[src/rtl/uart_pkg.sv]
// Shared UART definitions: receiver state encoding and baud divisor helper.
// No logic, no latency; imported by the RX path and reusable by the TX side.
package uart_pkg;

  typedef enum logic [2:0] {
    RX_IDLE,
    RX_START,
    RX_DATA,
    RX_STOP,
    RX_BREAK
  } rx_state_e;

  // Clock cycles per bit, rounded to nearest.
  function automatic int calc_bit_cyc(input int clk_hz, input int baud);
    return (clk_hz + baud / 2) / baud;
  endfunction

endpackage

[src/rtl/byte_fifo.sv]
// Synchronous FWFT FIFO with registered head: a push into an empty FIFO is visible next cycle.
// Push while full is ignored unless a pop happens in the same cycle; pop while empty is ignored.
module byte_fifo #(
  parameter int WIDTH = 8,
  parameter int DEPTH = 16,
  localparam int AW = $clog2(DEPTH)
) (
  input  logic             clk,
  input  logic             rst,
  input  logic             push,
  input  logic [WIDTH-1:0] push_dat,
  input  logic             pop,
  output logic [WIDTH-1:0] head_dat,
  output logic             full,
  output logic             empty,
  output logic [AW:0]      level
);

  logic [WIDTH-1:0] mem_q [DEPTH];
  logic [AW-1:0]    wr_ptr_q, wr_ptr_d;
  logic [AW-1:0]    rd_ptr_q, rd_ptr_d;
  logic [AW:0]      level_q, level_d;
  logic [AW:0]      remain;
  logic [WIDTH-1:0] head_q, head_d;
  logic             push_ok, pop_ok;

  assign full     = (level_q == (AW+1)'(DEPTH));
  assign empty    = (level_q == '0);
  assign level    = level_q;
  assign head_dat = head_q;

  always_comb begin
    pop_ok   = pop && !empty;
    push_ok  = push && (!full || pop_ok);
    wr_ptr_d = wr_ptr_q + AW'(push_ok);
    rd_ptr_d = rd_ptr_q + AW'(pop_ok);
    level_d  = level_q + (AW+1)'(push_ok) - (AW+1)'(pop_ok);
    remain   = level_q - (AW+1)'(pop_ok);
    head_d   = head_q;
    // Entries already stored take priority; only an otherwise-empty FIFO loads the new byte.
    if (remain != '0) begin
      head_d = mem_q[rd_ptr_d];
    end else if (push_ok) begin
      head_d = push_dat;
    end
  end

  always_ff @(posedge clk) begin
    if (rst) begin
      wr_ptr_q <= '0;
      rd_ptr_q <= '0;
      level_q  <= '0;
      head_q   <= '0;
    end else begin
      wr_ptr_q <= wr_ptr_d;
      rd_ptr_q <= rd_ptr_d;
      level_q  <= level_d;
      head_q   <= head_d;
    end
  end

  always_ff @(posedge clk) begin
    if (push_ok) begin
      mem_q[wr_ptr_q] <= push_dat;
    end
  end

endmodule

[src/rtl/uart_rx_byte_stream.sv]
// 8N1 UART receiver into a FWFT byte FIFO, presented as a valid/ready byte source.
// Byte valid one cycle after the stop-bit sample; when full and not popped, the byte is dropped and overrun pulses.
module uart_rx_byte_stream #(
  parameter int CLK_HZ     = 12000000,
  parameter int BAUD       = 115200,
  parameter int FIFO_DEPTH = 16
) (
  input  logic                          clk_clk,
  input  logic                          reset_reset,
  input  logic                          uart_rxd,
  input  logic                          out_ready,
  output logic                          out_valid,
  output logic [7:0]                    out_data,
  output logic                          frame_err,
  output logic                          overrun,
  output logic [$clog2(FIFO_DEPTH):0]   fifo_level
);
  import uart_pkg::*;

  localparam int BIT_CYC  = calc_bit_cyc(CLK_HZ, BAUD);
  localparam int HALF_CYC = BIT_CYC / 2;
  localparam int CW       = $clog2(BIT_CYC);
  localparam logic [CW-1:0] BIT_LAST  = CW'(BIT_CYC - 1);
  localparam logic [CW-1:0] HALF_LAST = CW'(HALF_CYC - 1);

  rx_state_e   state_q, state_d;
  logic        sync1_q, sync1_d;
  logic        rxs_q, rxs_d;
  logic        rxs_dly_q, rxs_dly_d;
  logic [CW-1:0] cnt_q, cnt_d;
  logic [2:0]  bit_q, bit_d;
  logic [7:0]  shift_q, shift_d;
  logic        frame_err_q, frame_err_d;
  logic        overrun_q, overrun_d;
  logic        push, pop;
  logic        fifo_full, fifo_empty;

  assign out_valid = !fifo_empty;
  assign pop       = out_valid && out_ready;
  assign frame_err = frame_err_q;
  assign overrun   = overrun_q;

  always_comb begin
    sync1_d     = uart_rxd;
    rxs_d       = sync1_q;
    rxs_dly_d   = rxs_q;
    state_d     = state_q;
    cnt_d       = cnt_q;
    bit_d       = bit_q;
    shift_d     = shift_q;
    push        = 1'b0;
    frame_err_d = 1'b0;
    unique case (state_q)
      RX_IDLE: begin
        if (rxs_dly_q && !rxs_q) begin
          state_d = RX_START;
          cnt_d   = '0;
        end
      end
      RX_START: begin
        // Mid-start-bit recheck rejects short glitches silently.
        if (cnt_q == HALF_LAST) begin
          cnt_d   = '0;
          bit_d   = '0;
          state_d = rxs_q ? RX_IDLE : RX_DATA;
        end else begin
          cnt_d = cnt_q + CW'(1);
        end
      end
      RX_DATA: begin
        if (cnt_q == BIT_LAST) begin
          cnt_d          = '0;
          shift_d[bit_q] = rxs_q;
          if (bit_q == 3'd7) begin
            state_d = RX_STOP;
          end else begin
            bit_d = bit_q + 3'd1;
          end
        end else begin
          cnt_d = cnt_q + CW'(1);
        end
      end
      RX_STOP: begin
        if (cnt_q == BIT_LAST) begin
          cnt_d = '0;
          if (rxs_q) begin
            push    = 1'b1;
            state_d = RX_IDLE;
          end else begin
            frame_err_d = 1'b1;
            state_d     = RX_BREAK;
          end
        end else begin
          cnt_d = cnt_q + CW'(1);
        end
      end
      RX_BREAK: begin
        if (rxs_q) begin
          state_d = RX_IDLE;
        end
      end
      default: state_d = RX_IDLE;
    endcase
    overrun_d = push && fifo_full && !pop;
  end

  always_ff @(posedge clk_clk) begin
    if (reset_reset) begin
      sync1_q     <= 1'b1;
      rxs_q       <= 1'b1;
      rxs_dly_q   <= 1'b1;
      state_q     <= RX_IDLE;
      cnt_q       <= '0;
      bit_q       <= '0;
      shift_q     <= '0;
      frame_err_q <= 1'b0;
      overrun_q   <= 1'b0;
    end else begin
      sync1_q     <= sync1_d;
      rxs_q       <= rxs_d;
      rxs_dly_q   <= rxs_dly_d;
      state_q     <= state_d;
      cnt_q       <= cnt_d;
      bit_q       <= bit_d;
      shift_q     <= shift_d;
      frame_err_q <= frame_err_d;
      overrun_q   <= overrun_d;
    end
  end

  byte_fifo #(
    .WIDTH (8),
    .DEPTH (FIFO_DEPTH)
  ) u_fifo (
    .clk      (clk_clk),
    .rst      (reset_reset),
    .push     (push),
    .push_dat (shift_q),
    .pop      (pop),
    .head_dat (out_data),
    .full     (fifo_full),
    .empty    (fifo_empty),
    .level    (fifo_level)
  );

endmodule

[config.mk]
export PLATFORM = asap7
export DESIGN_NAME = uart_rx_byte_stream
export DESIGN_NICKNAME = d
export VERILOG_FILES = /design/src/rtl/uart_pkg.sv /design/src/rtl/byte_fifo.sv /design/src/rtl/uart_rx_byte_stream.sv
export SDC_FILE = /design/constraint.sdc
export NUM_CORES = 1
export LEC_CHECK = 0
export BUFFER_PORTS_ARGS = -buffer_cell BUFx2_ASAP7_75t_R
export CELL_PAD_IN_SITES_DETAIL_PLACEMENT = 1
export CELL_PAD_IN_SITES_GLOBAL_PLACEMENT = 1
export CORE_MARGIN = 2
export CORE_UTILIZATION = 52
export CORNER = BC
export CTS_BUF_LIST = BUFx4_ASAP7_75t_R
export DETAILED_ROUTE_END_ITERATION = 12
export PLACE_DENSITY = 0.89
export SYNTH_ARGS = -nofsm -noshare
export SYNTH_HDL_FRONTEND = slang
export SYNTH_SLANG_ARGS = --single-unit
[constraint.sdc]
# times in ps, capacitances in fF
create_clock -name clk_clk -period 389 [get_ports clk_clk]
set_clock_uncertainty 10 [all_clocks]
set_input_delay 19.45 -clock clk_clk [delete_from_list [all_inputs] [get_ports clk_clk]]
set_output_delay 19.45 -clock clk_clk [all_outputs]
set_load 2 [all_outputs]
[asap7_excerpts/config.mk]
# From asap7/config.mk (excerpt)
# The design's config.mk overrides what is set with ?=.
export DONT_USE_CELLS          = *x1p*_ASAP7* *xp*_ASAP7*
export DONT_USE_CELLS          += SDF* ICG*
export IO_PLACER_H             ?= M4
export IO_PLACER_V             ?= M5
export MIN_ROUTING_LAYER       ?= M2
export MIN_CLK_ROUTING_LAYER   ?= M4
export MAX_ROUTING_LAYER       ?= M7
[asap7_excerpts/tech.lef]
# From asap7/lef/asap7_tech_1x_201209.lef (excerpt)
LAYER M1
  TYPE ROUTING ;
  DIRECTION VERTICAL ;
  PITCH 0.036 ;
  WIDTH 0.018 ;
END M1
LAYER M2
  TYPE ROUTING ;
  DIRECTION HORIZONTAL ;
  WIDTH 0.018 ;
  PITCH 0.045 0.036 ;
END M2
LAYER M3
  TYPE ROUTING ;
  DIRECTION VERTICAL ;
  PITCH 0.036 ;
  WIDTH 0.018 ;
END M3
LAYER M4
  TYPE ROUTING ;
  DIRECTION HORIZONTAL ;
  PITCH 0.048 ;
  WIDTH 0.024 ;
END M4
LAYER M5
  TYPE ROUTING ;
  DIRECTION VERTICAL ;
  PITCH 0.048 ;
  WIDTH 0.024 ;
END M5
LAYER M6
  TYPE ROUTING ;
  DIRECTION HORIZONTAL ;
  PITCH 0.064 ;
  WIDTH 0.032 ;
END M6
LAYER M7
  TYPE ROUTING ;
  DIRECTION VERTICAL ;
  PITCH 0.064 ;
  WIDTH 0.032 ;
  TYPE ROUTING ;
  DIRECTION VERTICAL ;
END M7
# From asap7/lef/asap7sc7p5t_28_R_1x_220121a.lef (excerpt)
SITE asap7sc7p5t
  CLASS CORE ;
  SIZE 0.054 BY 0.270 ;
END asap7sc7p5t
[asap7_excerpts/setRC.tcl]
# From asap7/setRC.tcl (excerpt)
# Resistance in kohm and capacitance in fF, per um of wire. Final timing uses extracted values instead.
set_layer_rc -layer M2 -resistance 4.62311E-02 -capacitance 1.84542E-01
set_layer_rc -layer M3 -resistance 3.63251E-02 -capacitance 1.53955E-01
set_layer_rc -layer M4 -resistance 2.03083E-02 -capacitance 1.89434E-01
set_layer_rc -layer M5 -resistance 1.93005E-02 -capacitance 1.71593E-01
set_layer_rc -layer M6 -resistance 1.18619E-02 -capacitance 1.76146E-01
set_layer_rc -layer M7 -resistance 1.25311E-02 -capacitance 1.47030E-01
set_wire_rc -signal -resistance 3.23151E-02 -capacitance 1.73323E-01
set_wire_rc -clock -resistance 5.13971E-02 -capacitance 1.44549E-01
[asap7_excerpts/cells.lib]
/* Excerpt of the cell library that the flow read, with its values unchanged. Cells: for some kinds
   of gate, the type with the most total area after synthesis of run 1. It also covers part of the
   worst setup path after synthesis of run 1. Some of that path's arcs have their delay table, in
   full. Of an arc's conditions, only those that set its delay on the path are kept. Units and
   nominal conditions, the same in each file, are given once. Other cells, attributes and tables are
   omitted. */
/* asap7/lib/NLDM/asap7sc7p5t_AO_RVT_FF_nldm_211120.lib.gz */
library (asap7sc7p5t_AO_RVT_FF_nldm_211120) {
  delay_model : table_lookup;
  capacitive_load_unit (1,ff);
  leakage_power_unit : "1pW";
  time_unit : "1ps";
  voltage_unit : "1V";
  nom_temperature : 0;
  nom_voltage : 0.77;
  operating_conditions (PVT_0P77V_0C) {
    process : 1;
    temperature : 0;
    voltage : 0.77;
  }
  cell (AOI21x1_ASAP7_75t_R) {
    area : 0.11664;
    leakage_power () {
      value : 80.7926;
    }
    pin (Y) {
      direction : output;
      function : "(!A1 * !B) + (!A2 * !B)";
    }
    pin (A1) {
      direction : input;
      capacitance : 1.23979;
    }
    pin (A2) {
      direction : input;
      capacitance : 1.08977;
    }
    pin (B) {
      direction : input;
      capacitance : 1.24162;
    }
  }
}
/* asap7/lib/NLDM/asap7sc7p5t_INVBUF_RVT_FF_nldm_220122.lib.gz */
library (asap7sc7p5t_INVBUF_RVT_FF_nldm_211120) {
  cell (BUFx2_ASAP7_75t_R) {
    area : 0.0729;
    leakage_power () {
      value : 86.9786;
    }
    pin (Y) {
      direction : output;
      function : "A";
    }
    pin (A) {
      direction : input;
      capacitance : 0.577042;
    }
  }
}
/* asap7/lib/NLDM/asap7sc7p5t_SIMPLE_RVT_FF_nldm_211120.lib.gz */
library (asap7sc7p5t_SIMPLE_RVT_FF_nldm_250407) {
  lu_table_template (delay_template_7x7) {
    variable_1 : input_net_transition;
    variable_2 : total_output_net_capacitance;
  }
  cell (AND2x2_ASAP7_75t_R) {
    area : 0.08748;
    cell_leakage_power : 91.3895;
    leakage_power () {
      value : 91.3895;
    }
    pin (Y) {
      direction : output;
      function : "(A * B)";
    }
    pin (A) {
      direction : input;
      capacitance : 0.565527;
    }
    pin (B) {
      direction : input;
      capacitance : 0.577011;
    }
  }
  cell (AND5x1_ASAP7_75t_R) {
    area : 0.11664;
    pin (Y) {
      direction : output;
      function : "(A * B * C * D * E)";
      timing () {
        related_pin : "C";
        timing_sense : positive_unate;
        timing_type : combinational;
        cell_rise (delay_template_7x7) {
          index_1 ("5, 10, 20, 40, 80, 160, 320");
          index_2 ("5.76, 11.52, 23.04, 46.08, 92.16, 184.32, 368.64");
          values ( \
            "42.0192, 57.9313, 88.3999, 148.833, 269.489, 510.75, 993.306", \
            "42.8791, 58.7997, 89.2705, 149.676, 270.37, 511.614, 994.171", \
            "44.4403, 60.3535, 90.8422, 151.249, 271.946, 513.191, 995.749", \
            "47.2935, 63.2605, 93.7601, 154.182, 274.875, 516.116, 998.684", \
            "51.4765, 67.6837, 98.357, 158.784, 279.461, 520.728, 1003.24", \
            "57.4804, 73.706, 104.501, 165.255, 285.93, 527.17, 1009.67", \
            "65.9414, 82.4223, 113.256, 173.961, 295.052, 536.36, 1018.71" \
          );
        }
      }
    }
    pin (A) {
      direction : input;
      capacitance : 0.565781;
    }
    pin (B) {
      direction : input;
      capacitance : 0.521039;
    }
    pin (C) {
      direction : input;
      capacitance : 0.519626;
    }
    pin (D) {
      direction : input;
      capacitance : 0.519304;
    }
    pin (E) {
      direction : input;
      capacitance : 0.560405;
    }
  }
  cell (FAx1_ASAP7_75t_R) {
    area : 0.20412;
    pin (CON) {
      direction : output;
      function : "(!A * !B) + (!A * !CI) + (!B * !CI)";
      timing () {
        related_pin : "CI";
        timing_sense : negative_unate;
        timing_type : combinational;
        when : "(!A * B)";
        cell_rise (delay_template_7x7) {
          index_1 ("5, 10, 20, 40, 80, 160, 320");
          index_2 ("0.72, 1.44, 2.88, 5.76, 11.52, 23.04, 46.08");
          values ( \
            "13.4748, 17.357, 24.9282, 39.8634, 69.5852, 128.93, 247.564", \
            "14.9002, 18.8075, 26.4331, 41.4159, 71.1427, 130.533, 249.192", \
            "17.9819, 21.8717, 29.5052, 44.5427, 74.3594, 133.754, 252.422", \
            "23.0376, 27.7676, 35.8551, 50.8996, 80.7694, 140.195, 258.893", \
            "29.8491, 36.0523, 46.5197, 63.7903, 93.7402, 153.196, 271.911", \
            "39.5308, 47.439, 60.9668, 83.2717, 119.301, 179.353, 298.026", \
            "53.6574, 63.7387, 81.1901, 110.409, 157.159, 230.078, 350.627" \
          );
        }
      }
    }
    pin (SN) {
      direction : output;
      function : "(A * B * !CI) + (A * !B * CI) + (!A * B * CI) + (!A * !B * !CI)";
    }
    pin (A) {
      direction : input;
      capacitance : 2.04328;
    }
    pin (B) {
      direction : input;
      capacitance : 2.24198;
    }
    pin (CI) {
      direction : input;
      capacitance : 1.65129;
    }
  }
  cell (NOR2x1_ASAP7_75t_R) {
    area : 0.08748;
    pin (Y) {
      direction : output;
      function : "(!A * !B)";
      timing () {
        related_pin : "B";
        timing_sense : negative_unate;
        timing_type : combinational;
        cell_fall (delay_template_7x7) {
          index_1 ("5, 10, 20, 40, 80, 160, 320");
          index_2 ("0.72, 1.44, 2.88, 5.76, 11.52, 23.04, 46.08");
          values ( \
            "5.76459, 7.58798, 11.061, 17.8188, 31.1867, 57.8425, 111.108", \
            "7.09374, 9.07232, 12.5792, 19.3799, 32.7821, 59.4597, 112.744", \
            "8.81029, 11.4265, 15.6103, 22.5113, 35.9617, 62.696, 115.993", \
            "11.1162, 14.5169, 20.0074, 28.5541, 42.3803, 69.1332, 122.453", \
            "14.1667, 18.6409, 25.8586, 37.1815, 54.4579, 82.1005, 135.469", \
            "18.2503, 24.149, 33.5791, 48.4299, 71.3225, 106.142, 161.47", \
            "23.5388, 31.4111, 43.8414, 63.4648, 93.5587, 139.744, 209.659" \
          );
        }
      }
    }
    pin (A) {
      direction : input;
      capacitance : 1.08944;
    }
    pin (B) {
      direction : input;
      capacitance : 1.10419;
    }
  }
  cell (OR3x1_ASAP7_75t_R) {
    area : 0.08748;
    cell_leakage_power : 72.8067;
    leakage_power () {
      value : 72.8067;
    }
    pin (Y) {
      direction : output;
      function : "(A) + (B) + (C)";
    }
    pin (A) {
      direction : input;
      capacitance : 0.653695;
    }
    pin (B) {
      direction : input;
      capacitance : 0.613187;
    }
    pin (C) {
      direction : input;
      capacitance : 0.646268;
    }
  }
}
/* asap7/lib/NLDM/asap7sc7p5t_SEQ_RVT_FF_nldm_220123.lib */
library (asap7sc7p5t_SEQ_RVT_FF_nldm_220123) {
  cell (DFFHQNx1_ASAP7_75t_R) {
    area : 0.2916;
    leakage_power () {
      value : 150.698;
    }
    pin (QN) {
      direction : output;
      function : "IQN";
    }
    pin (CLK) {
      direction : input;
      capacitance : 0.52201;
    }
    pin (D) {
      direction : input;
      capacitance : 0.62135;
    }
    ff (IQN,IQNN) {
      clocked_on : "CLK";
      next_state : "!D";
    }
  }
}
Use of the excerpt's cells after synthesis of run 1
{ "synth_cells_by_type": {"columns": ["cell_type", "n", "area_um2"], "rows": [
  ["DFFHQNx1", 175, 51.030],
  ["AOI21x1", 124, 14.463],
  ["AND2x2", 143, 12.510],
  ["BUFx2", 83, 6.051],
  ["OR3x1", 44, 3.849],
  ["NOR2x1", 19, 1.662],
  ["AND5x1", 3, 0.350],
  ["FAx1", 1, 0.204],
  ["other types (29)", 438, 48.099],
  ["all cells", 1030, 138.218]
]} }

Slew, load and delay along the worst setup path after synthesis of run 1
Ideal clock, no wire load.
{ "synth_path_start": {"kind": "reg-to-reg", "launch_clk_at_ps": 0.0} }
{ "synth_path_arcs": {"columns": ["cell_type", "pins", "edges", "in_slew_ps", "fanout", "output_load_fF", "arc_delay_ps"], "rows": [
  ["DFFHQNx1", "CLK -> QN", "rise -> rise", 0.0, 7, 6.19, 51.3],
  ["AND5x1", "C -> Y", "rise -> rise", 44.4, 7, 6.13, 48.8],
  ["BUFx2", "A -> Y", "rise -> rise", 43.5, 10, 7.94, 30.7],
  ["NOR2x1", "B -> Y", "rise -> fall", 27.0, 4, 2.38, 15.5],
  ["BUFx2", "A -> Y", "fall -> fall", 19.8, 10, 6.47, 25.0],
  ["XNOR2x2", "B -> Y", "fall -> fall", 19.1, 2, 1.50, 21.7],
  ["AND2x2", "B -> Y", "fall -> fall", 9.1, 1, 1.65, 15.6],
  ["FAx1", "CI -> CON", "fall -> rise", 8.0, 3, 2.56, 24.2],
  ["NOR2x1", "B -> Y", "rise -> fall", 47.6, 1, 0.51, 10.7],
  ["AO32x1", "A3 -> Y", "fall -> fall", 13.0, 1, 0.92, 24.4],
  ["XNOR2x2", "B -> Y", "fall -> rise", 10.1, 1, 0.58, 20.4],
  ["AND2x2", "B -> Y", "rise -> rise", 6.8, 1, 0.62, 13.7]
]} }
{ "synth_path_end": {"arrival_time_ps": 301.8, "required_time_ps": 364.0, "path_slack_ps": 62.1} }

==> results of run 1 <==
[registers in the layout (all words and copies together), names as in the netlist]
register / count
u_fifo.wr_ptr_q: 4
cnt_q: 7
rxs_d: 1
u_fifo.level: 5
u_fifo.mem_q: 128
u_fifo.head_dat: 8
bit_q: 3
frame_err: 1
overrun: 1
rxs_dly_d: 1
shift_q: 8
rxs_dly_q: 1
state_q: 3
u_fifo.rd_ptr_q: 4
[kinds of logic (layout without fill, tap and decap cells)]
kind of cell | after synthesis | after routing | share of synthesized area
adders and majority gates | 1 | 1 | 0.00148
buffers and inverters | 148 | 141 | 0.0661
AOI/OAI and AO/OA | 305 | 305 | 0.289
and+or+nand+nor | 389 | 389 | 0.260
DFF | 175 | 175 | 0.369
xor gates and xnor gates | 12 | 12 | 0.0139
[worst min-delay path by stage]
stage / to / slack, ps
after global routing: overrun$_SDFF_PP0_ / 3
final: overrun$_SDFF_PP0_ / 2
after global placement: rxs_dly_d$_SDFF_PP1_ / 21
after floorplan: rxs_d$_SDFF_PP1_ / 14
after CTS: overrun$_SDFF_PP0_ / 0.4
after detailed placement: rxs_dly_d$_SDFF_PP1_ / 21
[final cells by class]
class	count	area, sq um	share of cell area
multi-input cells	707	78.0	0.543
flip-flops and latches	175	51.0	0.355
repair buffers	47	3.72	0.0259
well taps	118	3.44	0.0240
clock inverters	14	2.87	0.0200
inverters	62	2.71	0.0189
clock buffers	18	1.84	0.0128
[cell usage in the layout, fill, tap and decap left out, types with 18 or more instances in the layout]
cell type    n
AO21x1      23
OA22x2      25
OR3x1       44
AO221x1     23
BUFx4       18
OR4x1       23
NOR2x1      19
AND4x1      21
INVx1       62
AND2x2     143
AND3x1      66
BUFx3       20
AOI21x1    124
DFFHQNx1   175
OA211x2     18
OA21x2      27
NAND2x1     29
BUFx2       27
[worst max-delay path, delay by kind of cell (launching register included)]
family / cells / cell delay [ps]
compound gates: 1 / 9
simple gates: 5 / 228
flops: 1 / 57
[routing by layer]
| metal | up-vias | routed length [um] | track usage |
|---|---|---|---|
| M1 | 3635 | - | - |
| M2 | 5559 | 1230 | 0.224 |
| M3 | 632 | 1630 | 0.196 |
| M4 | 59 | 382 | 0.0287 |
| M5 | 0 | 46 | 0.0126 |
| M6 | 0 | 0 | 0 |
| M7 | - | 0 | 0 |
[through the flow]
step                      worst slack, ps  cell area [sq um]  utilization
after floorplan                      62.1                138            -
after global placement               71.9                138        0.536
after detailed placement             70.2                138        0.536
after CTS                            63.0                144        0.557
after global routing                 50.1                144        0.557
final                                56.8                144        0.557
[power by group]
part,switching [mW],internal (mW)
Combinational,0.444,0.391
Sequential,0.0530,0.730
Clock,0.302,0.149
[what timing repair did]
action,4_1_cts,5_1_grt
endpoints found under the setup margin,0,0
gates resized for setup,0,0
hold endpoints to repair,13,0
hold buffers,8,0
==> flow_metrics.py, run 1 <==
metrics = {
    "outcome": {
        "outcome": "finished clean",
    },
    "worst_setup_path": {
        "rr_worst_depth": 6,
        "crit_end": "u_fifo.mem_q[7][7]$_DFFE_PP_",
        "cp-startpoint": "cnt_q[0]$_SDFFE_PP0P_",
        "r2r_setup_slack_ps": 57,
        "start_kind": "register",
        "critical_path.max_fanout": 18,
        "cp-end-kind": "register",
        "max_stage_delay_ps": 57,
        "critPathRequiredTime_ps": 424,
        "crit_type": "reg2reg",
        "r2r_start": "cnt_q[0]$_SDFFE_PP0P_",
        "crit_arrival_ps": 368,
        "crit_path_cell_trace": "OR3x2 -> OR5x1 -> OR4x2 -> OR5x1 -> AND2x2 -> AOI21x1",
        "cp_common_cell": "OR5x1",
        "critPathSlowestCell": "OR4x2",
        "reg2reg_to": "u_fifo.mem_q[7][7]$_DFFE_PP_",
    },
    "pwr": {
        "power.leakage_nw": 93.9,
        "p_per_area_nw_per_um2": 14400,
        "ir_drop_mv": 5.45,
        "power_mw": 2.07,
    },
    "sta": {
        "post-route-period-util": 0.854,
        "period_needed_ps": 332,
        "setup_viol": 0,
        "whs_ps": 1.53,
        "max_clock_freq_ghz": 3.01,
        "hold_viol_final": 0,
        "rsz0062_at_grt": "no",
        "final_max_slew_viol_count": 0,
        "finalSetupTns_ps": 0,
        "worst_slew_margin_rel": 0.443,
        "worst_pin_slew_ps": 178,
    },
    "cts": {
        "numCtsBuffers": 17,
        "cts_tree": "done",
        "cts_root_buf": "BUFx4",
        "worstSkewPairLatency_ps": 61,
        "clk_pin_slew_ps": 26,
        "cts_htree_levels": 4,
        "cts_buffer_depth": 2,
        "clock_sinks": 175,
        "post-cts-setup-buffers": 0,
    },
    "min_path": {
        "worstHoldPathCells": 6,
        "holdCritPathClass": "in2reg",
        "hp-start": "out_ready",
    },
    "drt": {
        "vias": 9885,
        "drt-initial-drc-count": 350,
        "dr.pass1.iters": 5,
        "remaining_drc_errors": 0,
        "drtAntennaViolNets": 0,
        "wl_mm": 3.29,
        "vias_per_cell": 8.66,
        "wire_per_inst_um": 2.89,
    },
    "final_layout": {
        "syn2layout_area_growth_pct": 3.94,
        "drive_gt1_frac": 0.336,
        "antenna_cells": 0,
        "nets": 1015,
        "stdcell_count": 1141,
        "fillers": 1720,
    },
    "placed_design": {
        "dp_hpwl_mm": 2.34,
        "dp.cells": 1101,
        "io_buffers": 19,
        "gp_congestion": 0.581,
    },
    "global_route": {
        "grt_overflow_total": 0,
        "grt_first_pass_wirelength_mm": 5.03,
        "grt_pass1_vias": 9010,
        "grt_max_degree": 25,
        "track_usage": 0.0953,
    },
    "logic_synthesis": {
        "yosys-top-cells-area": "DFFHQNx1, AOI21x1, AND2x2",
        "synth_flop_cell": "DFFHQNx1",
        "syn_inst": 1030,
        "ys_ff_latch": 175,
        "ys_types": 37,
        "yosysWarnings": 1,
        "ys_seq_area_frac": 0.369,
        "synth_nets": 1035,
        "synth_top_cell_by_area": "DFFHQNx1",
        "synth_commonest_cells": "DFFHQNx1, AND2x2, AOI21x1, BUFx2, AND3x1",
        "yosysTopAreaCellShare": 0.369,
        "async_flop_share": 0,
        "syn-cell-area_sq_um": 138,
        "synth.most_common_cell": "DFFHQNx1",
        "syn_area_per_cell_sq_um": 0.134,
    },
    "die": {
        "die_area_sq_um": 412,
        "initial_core_util": 0.536,
        "fp.dieH_um": 20.3,
        "io_pins": 20,
        "coreArea_sq_um": 258,
        "die_w_um": 20.3,
        "rows": 59,
    },
    "flow_run": {
        "cap_violations": 0,
    },
}
No activity file was read; power rests on OpenSTA's default activity.
==> run 2: changes to the inputs <==
- PLACE_DENSITY: 0.89 -> 0.92
==> flow_metrics.py, run 2 (synthesis gave the netlist of run 1 again) <==
metrics = {
    "outcome": {
        "outcome": "finished clean",
    },
    "worst_setup_path": {
        "critPathRequiredTime_ps": 423,
        "critical_path.max_fanout": 18,
        "rr_worst_depth": 6,
        "crit_end": "u_fifo.mem_q[14][7]$_DFFE_PP_",
        "crit_type": "reg2reg",
        "crit_arrival_ps": 365,
        "r2r_setup_slack_ps": 58,
        "r2r_start": "cnt_q[0]$_SDFFE_PP0P_",
        "cp-startpoint": "cnt_q[0]$_SDFFE_PP0P_",
        "cp-end-kind": "register",
        "start_kind": "register",
        "reg2reg_to": "u_fifo.mem_q[14][7]$_DFFE_PP_",
    },
    "sta": {
        "hold_viol_final": 0,
        "whs_ps": 6.53,
        "final_max_slew_viol_count": 0,
        "setup_ws_ps": 57.7,
        "setup_viol": 0,
        "post-route-period-util": 0.852,
        "worst_pin_slew_ps": 144,
        "rsz0062_at_grt": "no",
        "max_clock_freq_ghz": 3.02,
        "period_needed_ps": 331,
        "worst_slew_margin_rel": 0.550,
        "finalSetupTns_ps": 0,
    },
    "cts": {
        "cts_tree": "done",
        "clock_sinks": 175,
        "cts_buffer_depth": 2,
        "worstSkewPairLatency_ps": 60,
        "cts_htree_levels": 4,
        "clk_pin_slew_ps": 24,
        "cts_root_buf": "BUFx4",
        "numCtsBuffers": 17,
    },
    "die": {
        "fp.dieH_um": 20.3,
        "die_w_um": 20.3,
        "die_area_sq_um": 412,
        "rows": 59,
        "initial_core_util": 0.536,
        "coreArea_sq_um": 258,
        "io_pins": 20,
    },
    "placed_design": {
        "dpl_cell_area_sq_um": 138,
        "gp_congestion": 0.606,
        "dp_hpwl_mm": 2.34,
        "dp_slack_ps": 70.8,
        "io_buffers": 19,
    },
    "pwr": {
        "power.leakage_nw": 93.4,
        "pwr-share-seq": 0.388,
        "ir_drop_mv": 5.94,
        "power_mw": 2.01,
        "power.share.clock": 0.197,
        "p_per_area_nw_per_um2": 14100,
        "p_int_mw": 1.25,
        "swShare": 0.377,
        "p_sw_uw": 757,
        "combPwrFrac": 0.415,
    },
    "drt": {
        "drt-initial-drc-count": 318,
        "wl_mm": 3.29,
        "dr.pass1.iters": 4,
        "route.m4.wl_um": 392,
        "vias": 9856,
        "vias_per_cell": 8.65,
        "wire_per_inst_um": 2.89,
        "wl_m2_mm": 1.20,
        "remaining_drc_errors": 0,
        "drtAntennaViolNets": 0,
        "m3_length_mm": 1.66,
    },
    "final_layout": {
        "final_cell_area_sq_um": 142,
        "syn2layout_area_growth_pct": 2.81,
        "regArea_sq_um": 51.0,
        "multi_input_area_sq_um": 78.0,
        "final_common_cell": "DFFHQNx1",
        "nets": 1013,
        "fillers": 1686,
        "layout_common_cells": "DFFHQNx1, AND2x2, AOI21x1",
        "antenna_cells": 0,
        "drive_gt1_frac": 0.335,
        "largest_reg_flops": 128,
        "regMostFlops": "u_fifo.mem_q",
    },
    "global_route": {
        "grt_overflow_total": 0,
        "grt_first_pass_wirelength_mm": 4.98,
        "track_usage": 0.0947,
        "grt_pass1_vias": 8894,
        "grt_max_degree": 49,
    },
    "min_path": {
        "holdCritPathClass": "in2reg",
    },
    "flow_run": {
        "cap_violations": 0,
    },
}
run 2: metal layers:
layer | up-vias | part of all wire | GRT usage
M4 | 44 | 0.12 | 0.0240
M3 | 668 | 0.50 | 0.197
M1 | 3631 | - | -
M2 | 5511 | 0.36 | 0.223
M6 | 0 | 0.00030 | 0
M5 | 2 | 0.012 | 0.0137
M7 | - | 0 | 0
run 2: power groups by stage:
stage / logic, mW / clock network [mW] / registers (mW)
2_1_floorplan: 0.742 / 0 / 0.782
3_3_place_gp: 0.810 / 0 / 0.807
3_5_place_dp: 0.820 / 0 / 0.808
4_1_cts: 0.824 / 0.394 / 0.779
5_1_grt: 0.860 / 0.411 / 0.783
6_report: 0.835 / 0.395 / 0.780
run 2: timing repair:
action,CTS,global route
hold endpoints to repair,10,0
hold buffers,8,0
setup buffers,0,0
resized for setup,0,0
run 2: critical path, cell delays in order (launching register included):
cell and delay (ps):
DFFHQNx1 57, OR3x2 37, OR5x1 53, OR4x2 59
OR5x1 56, AND2x2 25, AOI21x1 9
run 2: worst min path at each step:
stage	startpoint	endpoint	depth (start not counted)
after detailed placement	rxs_d$_SDFF_PP1_	rxs_dly_d$_SDFF_PP1_	1
after global routing	out_ready	overrun$_SDFF_PP0_	6
after global placement	rxs_d$_SDFF_PP1_	rxs_dly_d$_SDFF_PP1_	1
final	out_ready	overrun$_SDFF_PP0_	6
after CTS	out_ready	overrun$_SDFF_PP0_	6
after floorplan	uart_rxd	rxs_d$_SDFF_PP1_	1
run 2: final cells by class:
type,count,area share
clock buffers,18,0.0129
multi-input cells,707,0.549
repair buffers,45,0.0258
flip-flops and latches,175,0.359
clock inverters,14,0.00964
inverters,62,0.0191
well taps,118,0.0242
run 2: per-stage QoR:
stage                     utilization  instances
after floorplan                     -       1030
after global placement          0.536       1099
after detailed placement        0.536       1099
after CTS                       0.551       1139
after global routing            0.551       1139
final                           0.551       1139
==> run 3: changes to the inputs <==
- CELL_PAD_IN_SITES_DETAIL_PLACEMENT: 1 -> 0
- PLACE_DENSITY: 0.92 -> 0.93
- SYNTH_HIERARCHICAL: not set -> 1
- SYNTH_MINIMUM_KEEP_SIZE: not set -> 0
- TNS_END_PERCENT: not set -> 1
==> flow_metrics.py, run 3 <==
metrics = {
    "global_route": {
        "grt_overflow_total": 0,
        "grtUsagem3": 0.161,
        "use_m4": 0.0191,
        "grtUsagem2": 0.186,
        "grt_max_degree": 41,
        "busiest_layer": "M2",
        "grt_pass1_vias": 8303,
        "track_usage": 0.0785,
        "grt_first_pass_wirelength_mm": 4.24,
    },
    "sta": {
        "rsz0062_at_grt": "no",
        "max_clock_freq_ghz": 2.77,
        "setup_viol": 0,
        "worst_slew_margin_rel": 0.601,
        "final_max_slew_viol_count": 0,
        "finalSetupTns_ps": 0,
        "worst_pin_slew_ps": 128,
        "period_needed_ps": 361,
        "hold_viol_final": 0,
        "post-route-period-util": 0.928,
        "setup_ws_ps": 28.1,
    },
    "die": {
        "die_area_sq_um": 405,
        "initial_core_util": 0.529,
        "rows": 59,
        "die_w_um": 20.1,
        "fp.dieH_um": 20.1,
        "coreArea_sq_um": 255,
        "io_pins": 20,
    },
    "pwr": {
        "p_sw_uw": 660,
        "pwr-share-seq": 0.444,
        "power.share.clock": 0.236,
        "ir_drop_mv": 6.60,
        "swShare": 0.382,
        "power_mw": 1.73,
        "p_per_area_nw_per_um2": 12600,
        "combPwrFrac": 0.319,
        "p_int_mw": 1.07,
        "power.leakage_nw": 94.9,
    },
    "final_layout": {
        "layout_common_cells": "DFFHQNx1, NAND2x1, OA21x2",
        "final_common_cell": "DFFHQNx1",
        "multi_input_area_sq_um": 73.3,
        "fillers": 1243,
        "drive_gt1_frac": 0.376,
        "fin_util": 0.537,
        "syn2layout_area_growth_pct": 1.54,
        "regArea_sq_um": 51.0,
        "largest_reg_flops": 128,
        "antenna_cells": 0,
        "final_cell_area_sq_um": 137,
        "regMostFlops": "u_fifo/mem_q",
        "nets": 1009,
    },
    "worst_setup_path": {
        "crit_arrival_ps": 397,
        "cp_common_cell": "INVx1",
        "start_kind": "register",
        "critical-path-top-delay-family": "simple AND/OR/NAND/NOR gates",
        "cp-end-kind": "register",
        "max_stage_delay_ps": 58,
        "critical_path.max_fanout": 17,
        "crit_buf_inv": 3,
        "critPathSlowestCell": "OR4x2",
        "critPathRequiredTime_ps": 425,
        "crit_path_cell_trace": "AND5x1 -> INVx1 -> NAND2x1 -> INVx1 -> INVx1 -> OR4x2 -> NOR2x2 -> XNOR2x2 -> OA211x2 -> AO32x1 -> AOI221x1",
        "crit_type": "reg2reg",
    },
    "cts": {
        "cts_buffer_depth": 2,
        "cts_tree": "done",
        "post-cts-setup-buffers": 0,
        "worstSkewPairLatency_ps": 61,
        "cts_root_buf": "BUFx4",
        "numCtsBuffers": 17,
        "cts_htree_levels": 4,
        "clock_sinks": 175,
        "clk_pin_slew_ps": 25,
    },
    "drt": {
        "vias": 9430,
        "drtAntennaViolNets": 0,
        "drt-initial-drc-count": 319,
        "wl_mm": 2.71,
        "vias_per_cell": 8.31,
        "dr.pass1.iters": 6,
        "remaining_drc_errors": 0,
        "wire_per_inst_um": 2.38,
    },
    "logic_synthesis": {
        "synth.most_common_cell": "DFFHQNx1",
        "ys_types": 42,
        "async_flop_share": 0,
        "synth_nets": 1051,
        "synth_top_cell_by_area": "DFFHQNx1",
        "syn_area_per_cell_sq_um": 0.129,
        "yosysTopAreaCellShare": 0.377,
        "yosys-top-cells-area": "DFFHQNx1, OA21x2, NAND2x1",
        "synth_flop_cell": "DFFHQNx1",
        "syn-cell-area_sq_um": 135,
        "ys_seq_area_frac": 0.377,
        "synth_commonest_cells": "DFFHQNx1, NAND2x1, OA21x2, OR3x1, BUFx2",
        "ys_ff_latch": 175,
        "syn_inst": 1046,
        "yosysWarnings": 33,
    },
    "placed_design": {
        "dp_hpwl_mm": 1.75,
        "dpl_cell_area_sq_um": 133,
        "io_buffers": 19,
        "gp_congestion": 0.567,
        "dp_slack_ps": 40.3,
    },
    "min_path": {
        "holdCritPathClass": "in2reg",
    },
    "flow_run": {
        "cap_violations": 0,
    },
    "outcome": {
        "outcome": "finished clean",
    },
}
-- run 3: changes by cell type after synthesis, moves of 23 or more --
cell | before | now
OA21x2 | 27 | 149
OR3x1 | 44 | 82
BUFx3 | 1 | 26
AO221x1 | 23 | 0
NAND2x1 | 29 | 158
AOI21x1 | 124 | 4
AND2x2 | 143 | 17
AND3x1 | 66 | 29
OR2x2 | 16 | 40
-- run 3: stage by stage --
stage | hold WS, ps | cells
2_1_floorplan | 14.0 | 1046
3_3_place_gp | 20.7 | 1093
3_5_place_dp | 20.9 | 1093
4_1_cts | 0.377 | 1134
5_1_grt | 3.01 | 1135
6_report | 4.43 | 1135
-- run 3: path summary, 6_finish.rpt --
check             cells past startpoint                         endpoint  slack, ps                        from
setup / recovery                     11  u_fifo/head_dat[5]$_SDFFE_PP0P_         28  u_fifo/level[2]$_SDFF_PP0_
hold / removal                        4            bit_q[0]$_SDFFE_PP0P_          4                 reset_reset
setup reg to reg                     11  u_fifo/head_dat[5]$_SDFFE_PP0P_         28  u_fifo/level[2]$_SDFF_PP0_
hold reg to reg                       1             rxs_dly_d$_SDFF_PP1_         21            rxs_d$_SDFF_PP1_
-- run 3: area by class of cell --
cell class,instances,area share
Clock buffer,18,0.0134
Clock inverter,14,0.0156
Inverter,50,0.0159
Multi-Input combinational cell,717,0.534
Sequential cell,175,0.372
Tap cell,118,0.0251
Timing Repair Buffer,43,0.0243
-- run 3: tightest hold or removal path: stages --
cell and delay [ps]:
BUFx2 10, BUFx2 28, OR5x1 23, OAI21x1 5
-- run 3: power groups by stage --
stage / clock, mW / sequential (mW) / combinational [mW]
after floorplan: 0 / 0.780 / 0.529
after global placement: 0 / 0.796 / 0.542
after detailed placement: 0 / 0.796 / 0.545
after CTS: 0.408 / 0.767 / 0.551
after global routing: 0.427 / 0.770 / 0.578
final: 0.408 / 0.768 / 0.552
-- run 3: cells by family (layout without fill, tap and decap cells) --
group                    Yosys count  count (layout)  share of synthesized area
AND/OR/NAND/NOR                  401             401                      0.271
adder cells (fa/ha/maj)            1               1                    0.00151
AO/OA/AOI/OAI                    301             301                      0.254
XOR/XNOR                          14              14                     0.0167
buffers and inverters            154             125                     0.0803
flip-flops                       175             175                      0.377
-- run 3: per-layer routing --
layer,part of all wire,wire [um]
M7,0,0
M6,0,0
M5,0.014,37
M4,0.096,259
M3,0.50,1360
M2,0.39,1050
-- run 3: what timing repair did --
item                      4_1_cts  5_1_grt
gates resized for setup         0        0
hold buffers                    9        1
hold endpoints to repair       19        1
